===== config.mk =====
export PLATFORM = ihp-sg13g2
export DESIGN_NAME = tile_op_sequencer
export DESIGN_NICKNAME = d
export VERILOG_FILES = /design/src/rtl/tile_op_pkg.sv /design/src/rtl/tile_iter_alu.sv /design/src/rtl/tile_op_sequencer.sv
export SDC_FILE = /design/constraint.sdc
export NUM_CORES = 1
export LEC_CHECK = 0
export ABC_AREA = 1
export BUFFER_PORTS_ARGS = -buffer_cell sg13g2_buf_2
export CORE_AREA = 22 22 280 232
export CTS_CLUSTER_SIZE = 8
export DETAILED_ROUTE_END_ITERATION = 10
export DIE_AREA = 0 0 302 254
export PLACE_DENSITY = 0.7
export SYNTH_ARGS = -nofsm -noshare
export SYNTH_HDL_FRONTEND = slang
export SYNTH_SLANG_ARGS = --single-unit

===== constraint.sdc =====
create_clock -name clk -period 3.64 [get_ports clk]
set_input_delay 1.092 -clock clk [delete_from_list [all_inputs] [get_ports clk]]
set_output_delay 1.092 -clock clk [all_outputs]
set_load 0.02 [all_outputs]

===== src/rtl/tile_op_pkg.sv =====
// rtl/tile_op_pkg.sv - shared opcodes, states and CSR bit positions for the tile sequencer
package tile_op_pkg;

  typedef enum logic [3:0] {
    OP_ADD  = 4'd0,
    OP_SUB  = 4'd1,
    OP_MUL  = 4'd2,
    OP_DIVQ = 4'd3,
    OP_DIVR = 4'd4
  } opcode_e;

  typedef enum logic [1:0] {
    ST_IDLE  = 2'd0,
    ST_RUN   = 2'd1,
    ST_WRITE = 2'd2
  } state_e;

  // command word fields
  localparam int START_BIT = 15;
  localparam int ABORT_BIT = 14;
  localparam int OPC_LSB   = 8;
  localparam int OPC_W     = 4;
  localparam int SAT_BIT   = 1;
  localparam int CHAIN_BIT = 0;

  // status word fields
  localparam int STAT_DONE_BIT    = 0;
  localparam int STAT_DIV0_BIT    = 1;
  localparam int STAT_ILLEGAL_BIT = 2;
  localparam int STAT_OVF_BIT     = 3;
  localparam int STAT_BUSY_BIT    = 4;
  localparam int STAT_ABORT_BIT   = 5;
  localparam int STAT_OPC_LSB     = 6;

  // opcodes that run on the one-bit-per-cycle iterative unit
  function automatic logic op_is_iter(input logic [OPC_W-1:0] op);
    return (op == OP_MUL) || (op == OP_DIVQ) || (op == OP_DIVR);
  endfunction

endpackage


===== src/rtl/tile_iter_alu.sv =====
// rtl/tile_iter_alu.sv - shift-add multiplier and restoring divider, one bit per step
module tile_iter_alu
  import tile_op_pkg::*;
#(
  parameter int W = 32
) (
  input  logic             clk,
  input  logic             arst_n,
  input  logic             load,
  input  logic             step,
  input  logic [OPC_W-1:0] op,
  input  logic [W-1:0]     a,
  input  logic [W-1:0]     b,
  output logic [W-1:0]     result,
  output logic             overflow,
  output logic             div0
);

  // hi_q: product high half / partial remainder; lo_q: multiplier / quotient
  logic [W:0]       hi_q, hi_n;
  logic [W-1:0]     lo_q, lo_n;
  logic [W-1:0]     opnd_q;
  logic [OPC_W-1:0] op_q;
  logic             is_mul;
  logic [W:0]       sum;
  logic [W:0]       shifted;

  assign is_mul = (op_q == OP_MUL);

  // one iteration of the selected algorithm applied to the current registers
  always_comb begin
    hi_n    = hi_q;
    lo_n    = lo_q;
    sum     = '0;
    shifted = '0;
    if (is_mul) begin
      sum  = {1'b0, hi_q[W-1:0]} + (lo_q[0] ? {1'b0, opnd_q} : '0);
      hi_n = {1'b0, sum[W:1]};
      lo_n = {sum[0], lo_q[W-1:1]};
    end else begin
      shifted = {hi_q[W-1:0], lo_q[W-1]};
      if (shifted >= {1'b0, opnd_q}) begin
        hi_n = shifted - {1'b0, opnd_q};
        lo_n = {lo_q[W-2:0], 1'b1};
      end else begin
        hi_n = shifted;
        lo_n = {lo_q[W-2:0], 1'b0};
      end
    end
  end

  // outputs show the state after the step in progress, so the final step's
  // result is available in the same cycle the sequencer retires it; a zero
  // divisor naturally yields an all-ones quotient and the dividend as remainder
  always_comb begin
    result   = (op_q == OP_DIVR) ? hi_n[W-1:0] : lo_n;
    overflow = is_mul && (|hi_n[W-1:0]);
    div0     = !is_mul && (opnd_q == '0);
  end

  // operand load on command accept, then one iteration per step
  always_ff @(posedge clk or negedge arst_n) begin
    if (!arst_n) begin
      hi_q   <= '0;
      lo_q   <= '0;
      opnd_q <= '0;
      op_q   <= '0;
    end else if (load) begin
      hi_q   <= '0;
      lo_q   <= a;
      opnd_q <= b;
      op_q   <= op;
    end else if (step) begin
      hi_q <= hi_n;
      lo_q <= lo_n;
    end
  end

endmodule


===== src/rtl/tile_op_sequencer.sv =====
// rtl/tile_op_sequencer.sv - CSR-driven sequencer for the tile arithmetic datapath
module tile_op_sequencer
  import tile_op_pkg::*;
#(
  parameter int CSR_IN_WIDTH  = 16,
  parameter int CSR_OUT_WIDTH = 16,
  parameter int REG_WIDTH     = 32
) (
  input  logic                     clk,
  input  logic                     arst_n,
  input  logic [CSR_IN_WIDTH-1:0]  csr_in,
  input  logic [REG_WIDTH-1:0]     data_reg_a,
  input  logic [REG_WIDTH-1:0]     data_reg_b,
  output logic                     csr_in_re,
  output logic [CSR_OUT_WIDTH-1:0] csr_out,
  output logic                     csr_out_we,
  output logic [REG_WIDTH-1:0]     data_reg_c
);

  localparam int CNT_W = $clog2(REG_WIDTH);
  localparam int MSB   = REG_WIDTH - 1;

  state_e                   state_q, state_d;
  logic [OPC_W-1:0]         op_q;
  logic                     sat_q;
  logic [REG_WIDTH-1:0]     a_q, b_q;
  logic [CNT_W-1:0]         cnt_q;

  logic                     start, abort;
  logic [OPC_W-1:0]         cmd_op;
  logic [REG_WIDTH-1:0]     cmd_a;
  logic                     accept, fin, alu_step, legal, iter, update_c;
  logic [REG_WIDTH-1:0]     arith, arith_res, sat_val, res_d, alu_result;
  logic                     arith_ovf, signs_agree, alu_ovf, alu_div0;
  logic [CSR_OUT_WIDTH-1:0] busy_status, fin_status;
  logic                     unused_csr_bits;

  assign start           = csr_in[START_BIT];
  assign abort           = csr_in[ABORT_BIT];
  assign cmd_op          = csr_in[OPC_LSB +: OPC_W];
  assign cmd_a           = csr_in[CHAIN_BIT] ? data_reg_c : data_reg_a;
  assign legal           = (op_q <= OP_DIVR);
  assign iter            = op_is_iter(op_q);
  assign unused_csr_bits = ^{csr_in[13:12], csr_in[7:2]};

  // state register
  always_ff @(posedge clk or negedge arst_n) begin
    if (!arst_n) state_q <= ST_IDLE;
    else         state_q <= state_d;
  end

  // next state: abort pre-empts RUN, iterative ops run until the counter expires
  always_comb begin
    state_d = state_q;
    case (state_q)
      ST_IDLE:  if (start) state_d = ST_RUN;
      ST_RUN:   if (abort || !legal || !iter || (cnt_q == '0)) state_d = ST_WRITE;
      ST_WRITE: state_d = ST_IDLE;
      default:  state_d = ST_IDLE;
    endcase
  end

  // control strobes, ADD/SUB datapath and the two status words
  always_comb begin
    accept   = (state_q == ST_IDLE) && start;
    fin      = (state_q == ST_RUN) && (state_d == ST_WRITE);
    alu_step = (state_q == ST_RUN) && iter;

    arith       = (op_q == OP_SUB) ? (a_q - b_q) : (a_q + b_q);
    signs_agree = (op_q == OP_SUB) ? (a_q[MSB] != b_q[MSB]) : (a_q[MSB] == b_q[MSB]);
    arith_ovf   = signs_agree && (arith[MSB] != a_q[MSB]);
    sat_val     = a_q[MSB] ? {1'b1, {MSB{1'b0}}} : {1'b0, {MSB{1'b1}}};
    arith_res   = (sat_q && arith_ovf) ? sat_val : arith;
    res_d       = iter ? alu_result : arith_res;
    update_c    = fin && !abort && legal;

    busy_status                        = '0;
    busy_status[STAT_BUSY_BIT]         = 1'b1;
    busy_status[STAT_OPC_LSB +: OPC_W] = cmd_op;

    fin_status                        = '0;
    fin_status[STAT_OPC_LSB +: OPC_W] = op_q;
    if (abort) begin
      fin_status[STAT_ABORT_BIT] = 1'b1;
    end else if (!legal) begin
      fin_status[STAT_ILLEGAL_BIT] = 1'b1;
    end else begin
      fin_status[STAT_DONE_BIT] = 1'b1;
      fin_status[STAT_DIV0_BIT] = iter && alu_div0;
      fin_status[STAT_OVF_BIT]  = iter ? alu_ovf : arith_ovf;
    end
  end

  // command capture, iteration counter and registered CSR/result outputs
  always_ff @(posedge clk or negedge arst_n) begin
    if (!arst_n) begin
      op_q       <= '0;
      sat_q      <= 1'b0;
      a_q        <= '0;
      b_q        <= '0;
      cnt_q      <= '0;
      csr_in_re  <= 1'b0;
      csr_out_we <= 1'b0;
      csr_out    <= '0;
      data_reg_c <= '0;
    end else begin
      csr_in_re  <= accept;
      csr_out_we <= accept || fin;
      if (accept) begin
        op_q    <= cmd_op;
        sat_q   <= csr_in[SAT_BIT];
        a_q     <= cmd_a;
        b_q     <= data_reg_b;
        cnt_q   <= CNT_W'(REG_WIDTH - 1);
        csr_out <= busy_status;
      end
      if (alu_step && (cnt_q != '0)) cnt_q <= cnt_q - 1'b1;
      if (fin)      csr_out    <= fin_status;
      if (update_c) data_reg_c <= res_d;
    end
  end

  tile_iter_alu #(.W(REG_WIDTH)) u_iter_alu (
    .clk      (clk),
    .arst_n   (arst_n),
    .load     (accept),
    .step     (alu_step),
    .op       (cmd_op_sel()),
    .a        (cmd_a),
    .b        (data_reg_b),
    .result   (alu_result),
    .overflow (alu_ovf),
    .div0     (alu_div0)
  );

  function automatic logic [OPC_W-1:0] cmd_op_sel();
    return cmd_op;
  endfunction

endmodule


; ---- Word level (Yosys, flattened, before mapping)
; Cells that the tools add are included.
; Widths: inputs -> output; s select.
[totals]
regBits = 190
in_bits = 82
output_inout_bits = 50
wordCells = 86
[classes]
add_sub_neg = 5
n_lt_le_gt_ge = 2
eq_ne = 9
n_mux = 29
reduce_logical = 29
[op_table]
columns = op, count
row1 = $mux 32, 14
row2 = $sub 32x32->32, 2
row3 = $add 32x32->33, 1
row4 = $ge 33x32->1, 1
row5 = $add 32x32->32, 1
row6 = $logic_not 32->1, 1
row7 = $mux 16, 2
row8 = $reduce_or 32->1, 1
row9 = $logic_and 1x1->1, 11
row10 = $mux 5, 2
row11 = $eq 4x2->1 const B, 2
row12 = $logic_or 1x1->1, 6
row13 = $mux 1, 6
row14 = $mux 2, 3
row15 = $reduce_bool 2->1, 3
row16 = $logic_not 5->1, 1
row17 = $reduce_bool 5->1, 1
row18 = $sub 5x1->5 const B, 1
row19 = $eq 4x1->1 const B, 1
row20 = $eq 4x3->1 const B, 1
row21 = $le 4x3->1 const B, 1
row22 = $logic_not 1->1, 4
row23 = $mux 4, 1
row24 = $pmux 2 s2, 1
row25 = 5 further kinds, 6

; ---- Logic depth before layout (Yosys ltp)
; Gate-level depths: netlist (run 1).
[depth]
ltp_word = 12
depth_mapped = 48
depth_no_buf = 46

; ---- By module
; A second synthesis (run 1) with hierarchy kept.
[hier_totals]
cells_unflattened = 2293
hier_area_um2 = 30016.0
[by_module_without_submodules]
columns = module, n_inst, cells_each, area_per_inst_um2, seq_area_each_um2
row1 = tile_iter_alu, 1, 1310, 15569.9, 4898.9
row2 = tile_op_sequencer, 1, 983, 14446.1, 5878.7

; ---- Least setup slack after synthesis (run 1)
; Ideal clock, no wire load.
[synth_path]
path_type = register -> register
startpoint = register u_iter_alu.opnd_q[0]
endpoint = register data_reg_c[0]
arrival_time_ps = 3433
t_required_ps = 3522
path_slack_ps = 90
stages_incl_launch_ff = 45
path_cell_list = dfrbpq_1 -> buf_16 -> inv_8 -> nand3_1 -> nand2b_2 -> nand3b_1 -> nor2_2 -> nand3_1 -> nand3b_1 -> nor2_2 -> nand2_2 -> nor2_2 -> nand3_1 -> nand3b_1 -> nor2_2 -> nand3_1 -> nand3b_1 -> nor2_2 -> (+9 left out) -> nor2_2 -> nand3_1 -> nand2_2 -> nand2b_2 -> nand2_2 -> nand2_2 -> nand2_2 -> nand2_2 -> nand3_1 -> nand2_2 -> nand2_2 -> nand3_1 -> buf_8 -> buf_16 -> o21ai_1 -> nand2_2 -> nand2_2 -> nand2_2
[synth_between]
elab_chain_cells = 7
[synth_rtl]
columns = item, line
row1 = start: declaration, tile_iter_alu.sv:22  ; logic [W-1:0] opnd_q;
row2 = start signal: assignment, tile_iter_alu.sv:66  ; opnd_q <= '0;
row3 = start signal: assignment, tile_iter_alu.sv:71  ; opnd_q <= b;
row4 = $add 32x32->32 or $sub 32x32->32 (tied branches), n/a
row5 = $mux 32, n/a
row6 = $ne 1x1->1, n/a
row7 = $logic_and 1x1->1 (2 in a row), n/a
row8 = $mux 32, n/a
row9 = $mux 32 (*), tile_op_sequencer.sv:74  ; res_d = iter ? alu_result : arith_res;
row10 = end signal: assignment, tile_op_sequencer.sv:119  ; if (update_c) data_reg_c <= res_d;
row11 = end: declaration, tile_op_sequencer.sv:17  ; output logic [REG_WIDTH-1:0] data_reg_c
; Mark *: on every way between the ends. The rest lies on a longest branch, timed or not.
; A chain may end at the register's enable or synchronous reset.

; ---- Worst setup path after layout (run 1)
[layout_path]
startpoint = register u_iter_alu.opnd_q[2]
endpoint = register data_reg_c[15]
; Same word-level chain as after synthesis.

==> results of run 1 <==
## synthesized netlist by cell type (all sizes together)
cell type,number,share of area
nand2b,53,0.019
nand3b,15,0.0072
or2,2,0.00069
dfrbpq,184,0.34
buf,145,0.053
nand3,124,0.043
tielo,1,0.00028
o21ai,228,0.079
nor2,209,0.059
a22oi,14,0.0058
nor4,3,0.0017
nor2b,48,0.017
nand2,583,0.17
a221oi,1,0.00055
a21o,13,0.0063
inv,247,0.053
a21oi,150,0.052
nor3,51,0.018
and2,6,0.0021
nand4,12,0.0050
and3,1,0.00048
xnor2,74,0.041
xor2,15,0.0083
mux2,24,0.017
## routing by layer
layer / up-vias / share of wire / track usage
Metal5: - / 0.0037 / 0
Metal3: 672 / 0.44 / 0.183
Metal1: 8207 / - / -
Metal4: 27 / 0.064 / 0.00551
Metal2: 7354 / 0.49 / 0.276
## registers in the layout (all words and copies together), names as in the netlist
name               cells
csr_out_we             1
a_q                   32
u_iter_alu.opnd_q     32
u_iter_alu.hi_q       32
cnt_q                  5
state_q                2
u_iter_alu.op_q        4
u_iter_alu.lo_q       32
csr_in_re              1
csr_out               10
sat_q                  1
data_reg_c            32
## through the flow
step	instance area, um^2	setup WS [ns]	util	setup TNS (ns)
2_1_floorplan	26400	0.0895	-	0
3_3_place_gp	29400	-0.421	0.548	-11.95
3_5_place_dp	29400	-0.508	0.548	-16.07
4_1_cts	31800	-0.436	0.594	-13.23
5_1_grt	32400	-0.990	0.604	-39.77
6_report	32400	-0.562	0.604	-17.47
## layout by cell type (no fill, tap or decap), types with 50 or more instances in the layout
master,n
sg13g2_nand2_1,419
sg13g2_nor2_1,193
sg13g2_nor3_1,50
sg13g2_buf_8,50
sg13g2_inv_1,239
sg13g2_a21oi_1,135
sg13g2_nand2_2,164
sg13g2_nand2b_1,51
sg13g2_xnor2_1,74
sg13g2_buf_2,167
sg13g2_dfrbpq_1,181
sg13g2_o21ai_1,228
sg13g2_buf_1,433
sg13g2_nand3_1,124
## kinds of logic (layout without fill, tap and decap cells)
kind of cell / count (synthesis) / in the layout / share of synthesized area
XOR/XNOR: 89 / 89 / 0.0491
buffers and inverters: 392 / 934 / 0.107
other: 1 / 6 / 0.000276
AO/OA/AOI/OAI: 406 / 406 / 0.143
flip-flops: 184 / 184 / 0.342
multiplexers: 24 / 24 / 0.0165
AND/OR/NAND/NOR: 1107 / 1107 / 0.342
## final cells by class
| class | instances | area (um^2) |
|---|---|---|
| clock buffers | 49 | 1500 |
| flip-flops and latches | 184 | 9020 |
| fillers | 3028 | 21200 |
| multi-input cells | 1626 | 15000 |
| tie cells | 6 | 43.5 |
| clock inverters | 8 | 43.5 |
| repair buffers | 630 | 5370 |
| inverters | 247 | 1410 |
## worst reg2reg max path: cells and delay by family (launching register included)
family	cells	stage delay [ns]
AND/OR/NAND/NOR	32	2.85
buffers and inverters	8	0.62
AO/OA/AOI/OAI	3	0.26
flip-flops	1	0.19
XOR/XNOR	1	0.12
## worst max-delay path by stage
| stage | to | depth (start not counted) | slack (ns) | start |
|---|---|---|---|---|
| after floorplan | data_reg_c[0] | 44 | 0.09 | u_iter_alu.opnd_q[0] |
| after global placement | csr_out[3] | 49 | -0.42 | u_iter_alu.opnd_q[1] |
| after detailed placement | csr_out[3] | 47 | -0.51 | u_iter_alu.opnd_q[2] |
| after CTS | data_reg_c[29] | 41 | -0.44 | u_iter_alu.opnd_q[0] |
| after global routing | data_reg_c[29] | 44 | -0.99 | u_iter_alu.opnd_q[2] |
| final | data_reg_c[15] | 44 | -0.56 | u_iter_alu.opnd_q[2] |
## what timing repair did
action | 4_1_cts | 5_1_grt
pin swaps | 14 | 31
endpoints found under the setup margin | 62 | 66
setup buffers | 84 | 24
hold endpoints to repair | 0 | 0
resized for setup | 67 | 127
==> impl.org, run 1 <==
** Clock network
- Clock transition time at the flip-flop clock pins of the worst setup and hold paths :: 0.03 ns
- Buffers inserted to repair hold after CTS numbered 0.
- The tree is rooted in a sg13g2_buf_8.
- Max H-tree Level :: 5
- Num Clock Sinks :: 184
- Inserted Clock Buffers :: 49
- TritonCTS clock tree :: built
- The clock reaches the later pin of the worst-skew pair after 0.39 ns.
- No sink is reached through more buffers than the 3 on the longest clock path.

** Timing
- Derived from the worst setup path, the maximum achievable clock frequency is ~240 MHz.
- Number of endpoints with negative hold slack in the final report :: 0
- Post-route fraction of the period consumed by the critical path :: 1.15
- Total setup violations reported at the end of the flow :: 39
- Max-fanout violation count :: 1
- Final Max Slew Viols :: 0
- Measured slew at the worst slew-check pin :: 0.434 ns
- Setup clock skew after layout :: between 0.015 and 0.02 ns
- Min Tclk post-route :: 4.20 ns
- The tightest hold path in the finished design has a slack of 0.300 ns.
- Final Worst Setup Slack :: -0.562 ns
- The worst pin sits at a relative slew slack of 0.827.
- Setup repair after global routing could not meet its margin everywhere.

** Critical path
- Slowest library cell on the worst path :: sg13g2_dfrbpq_2
- Length in cells of the worst reg-to-reg path :: 44
- Crit start category :: flip-flop
- Crit path max-delay family :: simple AND/OR/NAND/NOR gates
- In this design, the critical path's most frequently occurring cell is sg13g2_nand2_2.
- Critical Path Fanout Max :: 8
- Type of the worst setup path :: flip-flop to flip-flop
- Sum of buffers and inverters on the critical path :: 8
- In this run the critical register-to-register path is captured at data_reg_c[15].
- Req. time, crit path :: 3.88 ns
- Data on the critical path arrives at its endpoint at 4.45 ns.
- STA classifies the critical path endpoint as a flip-flop.
- In this design, the stage delay of the slowest critical-path cell is 0.19 ns.
- Worst r2r src :: u_iter_alu.opnd_q[2]
- The setup check on the worst reg-to-reg path leaves a slack of -0.56 ns.

** Min path
- Worst hold path depth :: 2
- Hold/Removal Path Class :: flip-flop to flip-flop
- HP Start :: cnt_q[3]
- End of the worst hold path :: cnt_q[3]

** Die
- For this configuration, the core starts out at a cell density of 0.491.
- Row generation in the floorplan step produced 55 rows.
- The floorplan step defined a die boundary enclosing 76700 um^2.
- The floorplan step set the die width to 302 um.
- Total number of tap cells :: 0
- Number of top-level pins :: 132
- The region available for standard cell placement spans 53600 um^2.
- Chip height :: 254 um

** Global routing
- Overflow left after global routing :: 0
- Global-route wire length before repair :: 104 mm
- Entering global routing, the biggest net connects 17 pins.
- The number of global-route vias before repair came to between 15k and 20k.
- Initial antenna violation count :: 0
- For this run, the total global-route usage over all layers was measured as 0.114.

** Route
- The detailed router placed 16.3k vias in this run.
- Vias per Instance :: 5.91
- Detail Route Metal3 WL :: 29.6 mm
- After detailed routing, the average wire length per cell comes to roughly 25 um.
- In the detailed route, the total length drawn on Metal4 is about 4.3 mm.
- Wl on Metal2 :: 33.3 mm
- The pre-antenna-repair detailed-routing pass consisted of 5 iterations.
- Number of nets still failing antenna checks after routing :: 0
- DRT iter0 DRCs :: approximately 1.1k
- After detailed routing, the number of remaining DRC violations is 0.
- Summed over all layers, the routed wires come to slightly below 70 mm.

** Yosys
- For this run, the number of Yosys warnings is 1.
- Average size of a mapped cell :: 12.0 um^2
- Cell count after synthesis :: 2203
- Of the synthesized area, sequential elements account for 0.342.
- In this run, distinct cell masters in the synthesized netlist total 38.
- Synthesis inferred 184 register bits.
- Cell area after synthesis :: 26300 um^2

** Place
- Routability-driven placement finished with a final weighted congestion of 0.524.
- Half-perimeter wire length after detailed placement :: 52.8 mm
- Post-Place Cells :: 2607
- Port buffering added 117 buffers.

** Finish
- 0 antenna diodes ended up in the layout.
- Share of layout cells above drive strength 1 :: 0.171
- At the end of the flow, the number of nets in the layout was 2826.
- Area growth from synthesis to layout :: 22.9%
- Final cell count without fillers :: 2750

** Status
- Violated checks :: fanout limit, setup timing
- Result of the run :: finished with violations

** Run
- Across the run, the number of max-cap violations was 0.
Power of run 1 is not shown: default switching activity piles up to over one toggle a cycle in this logic, so the estimate is an artifact.
==> run 2, diff against run 1 <==
Settings changed: CORE_AREA 22 22 280 232 to 22 22 310 256, DIE_AREA 0 0 302 254 to 0 0 332 278, PLACE_DENSITY 0.7 to 0.58.
==> run 2 against run 1 <==
Compared with the run above: the run still ends with fanout limit, setup timing unresolved; non-clock buffer count is 30 higher; worst setup slack worse by 0.061 ns; sequential cell count is the same; core utilization down 9.4 points; fmax down 1.4%; critical path type unchanged; largest cell class unchanged.
==> impl.org, run 2 (same netlist as run 1, synthesis figures left out) <==
** Clock network
- TritonCTS clock tree :: built (unchanged)
- Number of buffers on the longest clock path :: 3 (unchanged)
- The clock-pin slew on the worst setup and hold paths was 0.02 ns (was 0.03 ns).
- The insertion delay of the later-clocked pin in the worst-skew pair is 0.30 ns (was 0.39 ns).
- The hold-fix buffer count after cts came to 0 (unchanged).
- The number of buffers created by CTS came to 49 (unchanged).
- The CTS sink count is 184 (unchanged).
- The clock tree root driver cell was sg13g2_buf_16 (was sg13g2_buf_8).
- Max H-tree Level :: 5 (unchanged)

** Timing
- Min Tclk post-route :: 4.26 ns (was 4.20 ns)
- The worst-case setup margin in the final layout was -0.623 ns (was -0.562 ns).
- Setup clock skew after layout :: 0.00817 ns (was 0.0158 ns)
- The tightest slew margin relative to the limit is 0.828 (was 0.827).
- Post-route fraction of the period consumed by the critical path :: 1.17 (was 1.15)
- Upper clock frequency limit :: 235 MHz (was 238 MHz)
- The final-report max-slew violation count came to 0 (unchanged).
- Number of endpoints with negative hold slack in the final report :: 0 (unchanged)
- Setup repair after global routing missed its margin :: true (unchanged)
- The actual transition at the worst max-transition pin was 0.432 ns (was 0.434 ns).
- The number of max-fanout violations in the final report came to 1 (unchanged).
- The final setup violation count is 34 (was 39).

** Route
- The post-detailed-routing wire length is 68.9 mm (was 67.4 mm).
- The average wire per standard cell is 24.8 um (was 24.5 um).
- The DRC violations left was 0 (unchanged).
- Number of nets still failing antenna checks after routing :: 0 (unchanged)
- The total number of vias is 15.8k (was 16.3k).
- Vias per Instance :: 5.67 (was 5.91)
- Number of detailed-routing iterations run before antenna repair :: 5 (unchanged)
- DRT iter0 DRCs :: 801 (was 1115)

** Critical path
- Critical path endpoint category :: flip-flop (unchanged)
- Data arrival time at the worst-slack endpoint :: 4.44 ns (was 4.45 ns)
- Type of the worst setup path :: flip-flop to flip-flop (unchanged)
- The startpoint type of the worst setup path was a flip-flop (unchanged).
- The cell with the largest stage delay on the worst path is sg13g2_dfrbpq_2 (unchanged).
- Critical Path Fanout Max :: 8 (unchanged)
- Crit path largest cell delay :: 0.21 ns (was 0.19 ns)
- Cell repeated most along the worst path :: sg13g2_nand2_2 (unchanged)
- The data required time at the worst endpoint was 3.82 ns (was 3.88 ns).

** Finish
- Area growth from synthesis to layout :: 28.3% (was 22.9%)
- The fraction of final layout cells with drive strength greater than 1 came to 0.190 (was 0.171).
- Final Cell Area :: 33800 um^2 (was 32400 um^2)
- Number of nets in the finished design :: 2856 (was 2826)
- Leading cell types in the layout, fill and taps excluded: sg13g2_buf_1 (459), sg13g2_nand2_1 (379), sg13g2_inv_1 (239) (was sg13g2_buf_1 (433), sg13g2_nand2_1 (419), sg13g2_inv_1 (239)).
- Commonest non-fill, non-tap cell in the layout :: sg13g2_buf_1 (unchanged)
- Total inserted antenna cells :: 0 (unchanged)

** Status
- Result of the run: finished with violations (unchanged).
- Violated checks :: fanout limit, setup timing (unchanged)

** Die
- Core Area :: 66300 um^2 (was 53600 um^2)
- Initial cell density of the core :: 0.397 (was 0.491)
- The height of the die is 278 um (was 254 um).
- The number of well taps is 0 (unchanged).
- X dimension of the die :: 332 um (was 302 um)
- The total die area came to 92300 um^2 (was 76700 um^2).
- The count of boundary I/O pins is 132 (unchanged).
- Count of standard-cell rows :: 61 (was 55)

** Global routing
- Initial antenna violation count :: 0 (unchanged)
- The global routing Metal2 resource utilization came to 0.225 (was 0.276).
- The fraction of Metal4 tracks used by global routing was 0.000979 (was 0.00551).
- Global routing usage on Metal3 :: 0.160 (was 0.183)
- The layer with the highest usage after global routing is Metal2 (unchanged).
- Overflow left after global routing :: 0 (unchanged)
- All-layer global routing usage :: 0.0949 (was 0.114)
- Pin count of the biggest net entering global routing :: 17 (unchanged)
- The global-route wire length before repair came to 103 mm (was 104 mm).
- Via count of the first global-routing pass :: 15.7k (was 15.9k)

** Run
- Number of maximum-capacitance violations :: 0 (unchanged)

** Place
- Global placer's final weighted congestion :: 0.531 (was 0.524)
- # port buffers :: 117 (unchanged)
- The post-detailed-placement cell area is 29400 um^2 (about the same).
- The detailed placer's ending HPWL came to 54.8 mm (was 52.8 mm).

** Min path
- The type of the worst min-delay path is flip-flop to flip-flop (unchanged).
run 2: path summary, 6_finish.rpt:
check / startpoint / end / slack, ns / cells after the start
max: u_iter_alu.opnd_q[2] / data_reg_c[10] / -0.62 / 44
min: u_iter_alu.hi_q[20] / u_iter_alu.hi_q[20] / 0.29 / 2
max reg2reg: u_iter_alu.opnd_q[2] / data_reg_c[10] / -0.62 / 44
min reg2reg: u_iter_alu.hi_q[20] / u_iter_alu.hi_q[20] / 0.29 / 2
max in group asynchronous: arst_n / data_reg_c[5] / 1.72 / 4
min in group asynchronous: arst_n / u_iter_alu.opnd_q[18] / 1.30 / 2
run 2: area by class of cell:
cell class,count,area [um^2]
clock buffers,49,2220
clock inverters,8,43.5
fillers,4064,32500
inverters,247,1420
multi-input cells,1626,15200
flip-flops and latches,184,9020
tie cells,6,43.5
repair buffers,660,5880
run 2: critical path: cells and delay by family, from the launching register on:
family / cells / cell delay, ns
compound gates: 1 / 0.11
xor+xnor: 1 / 0.13
buf+inv: 11 / 0.80
simple gates: 31 / 2.89
flops: 1 / 0.21
run 2: stage by stage:
stage	util	TNS, ns	hold WS [ns]	cells	worst slack, ns
floorplan	-	0	0.268	2208	0.0895
global placement	0.443	-18.74	0.281	2606	-0.539
detailed placement	0.443	-22.27	0.285	2606	-0.588
CTS	0.487	-19.50	0.292	2721	-0.530
global route	0.510	-36.77	0.306	2780	-0.972
finish	0.510	-19.22	0.292	2780	-0.623
run 2: what timing repair did:
item / 4_1_cts / 5_1_grt
hold endpoints to repair: 0 / 0
setup buffers: 61 / 67
gates resized for setup: 43 / 226
pin swaps: 28 / 40
setup endpoints to repair: 66 / 66
run 2: routing by layer:
| metal | vias to the layer above | wire, um |
|---|---|---|
| Metal5 | - | 28 |
| Metal4 | 4 | 2680 |
| Metal3 | 400 | 31500 |
| Metal2 | 7090 | 34700 |
| Metal1 | 8281 | - |
Power of run 2 is left out for the same reason.
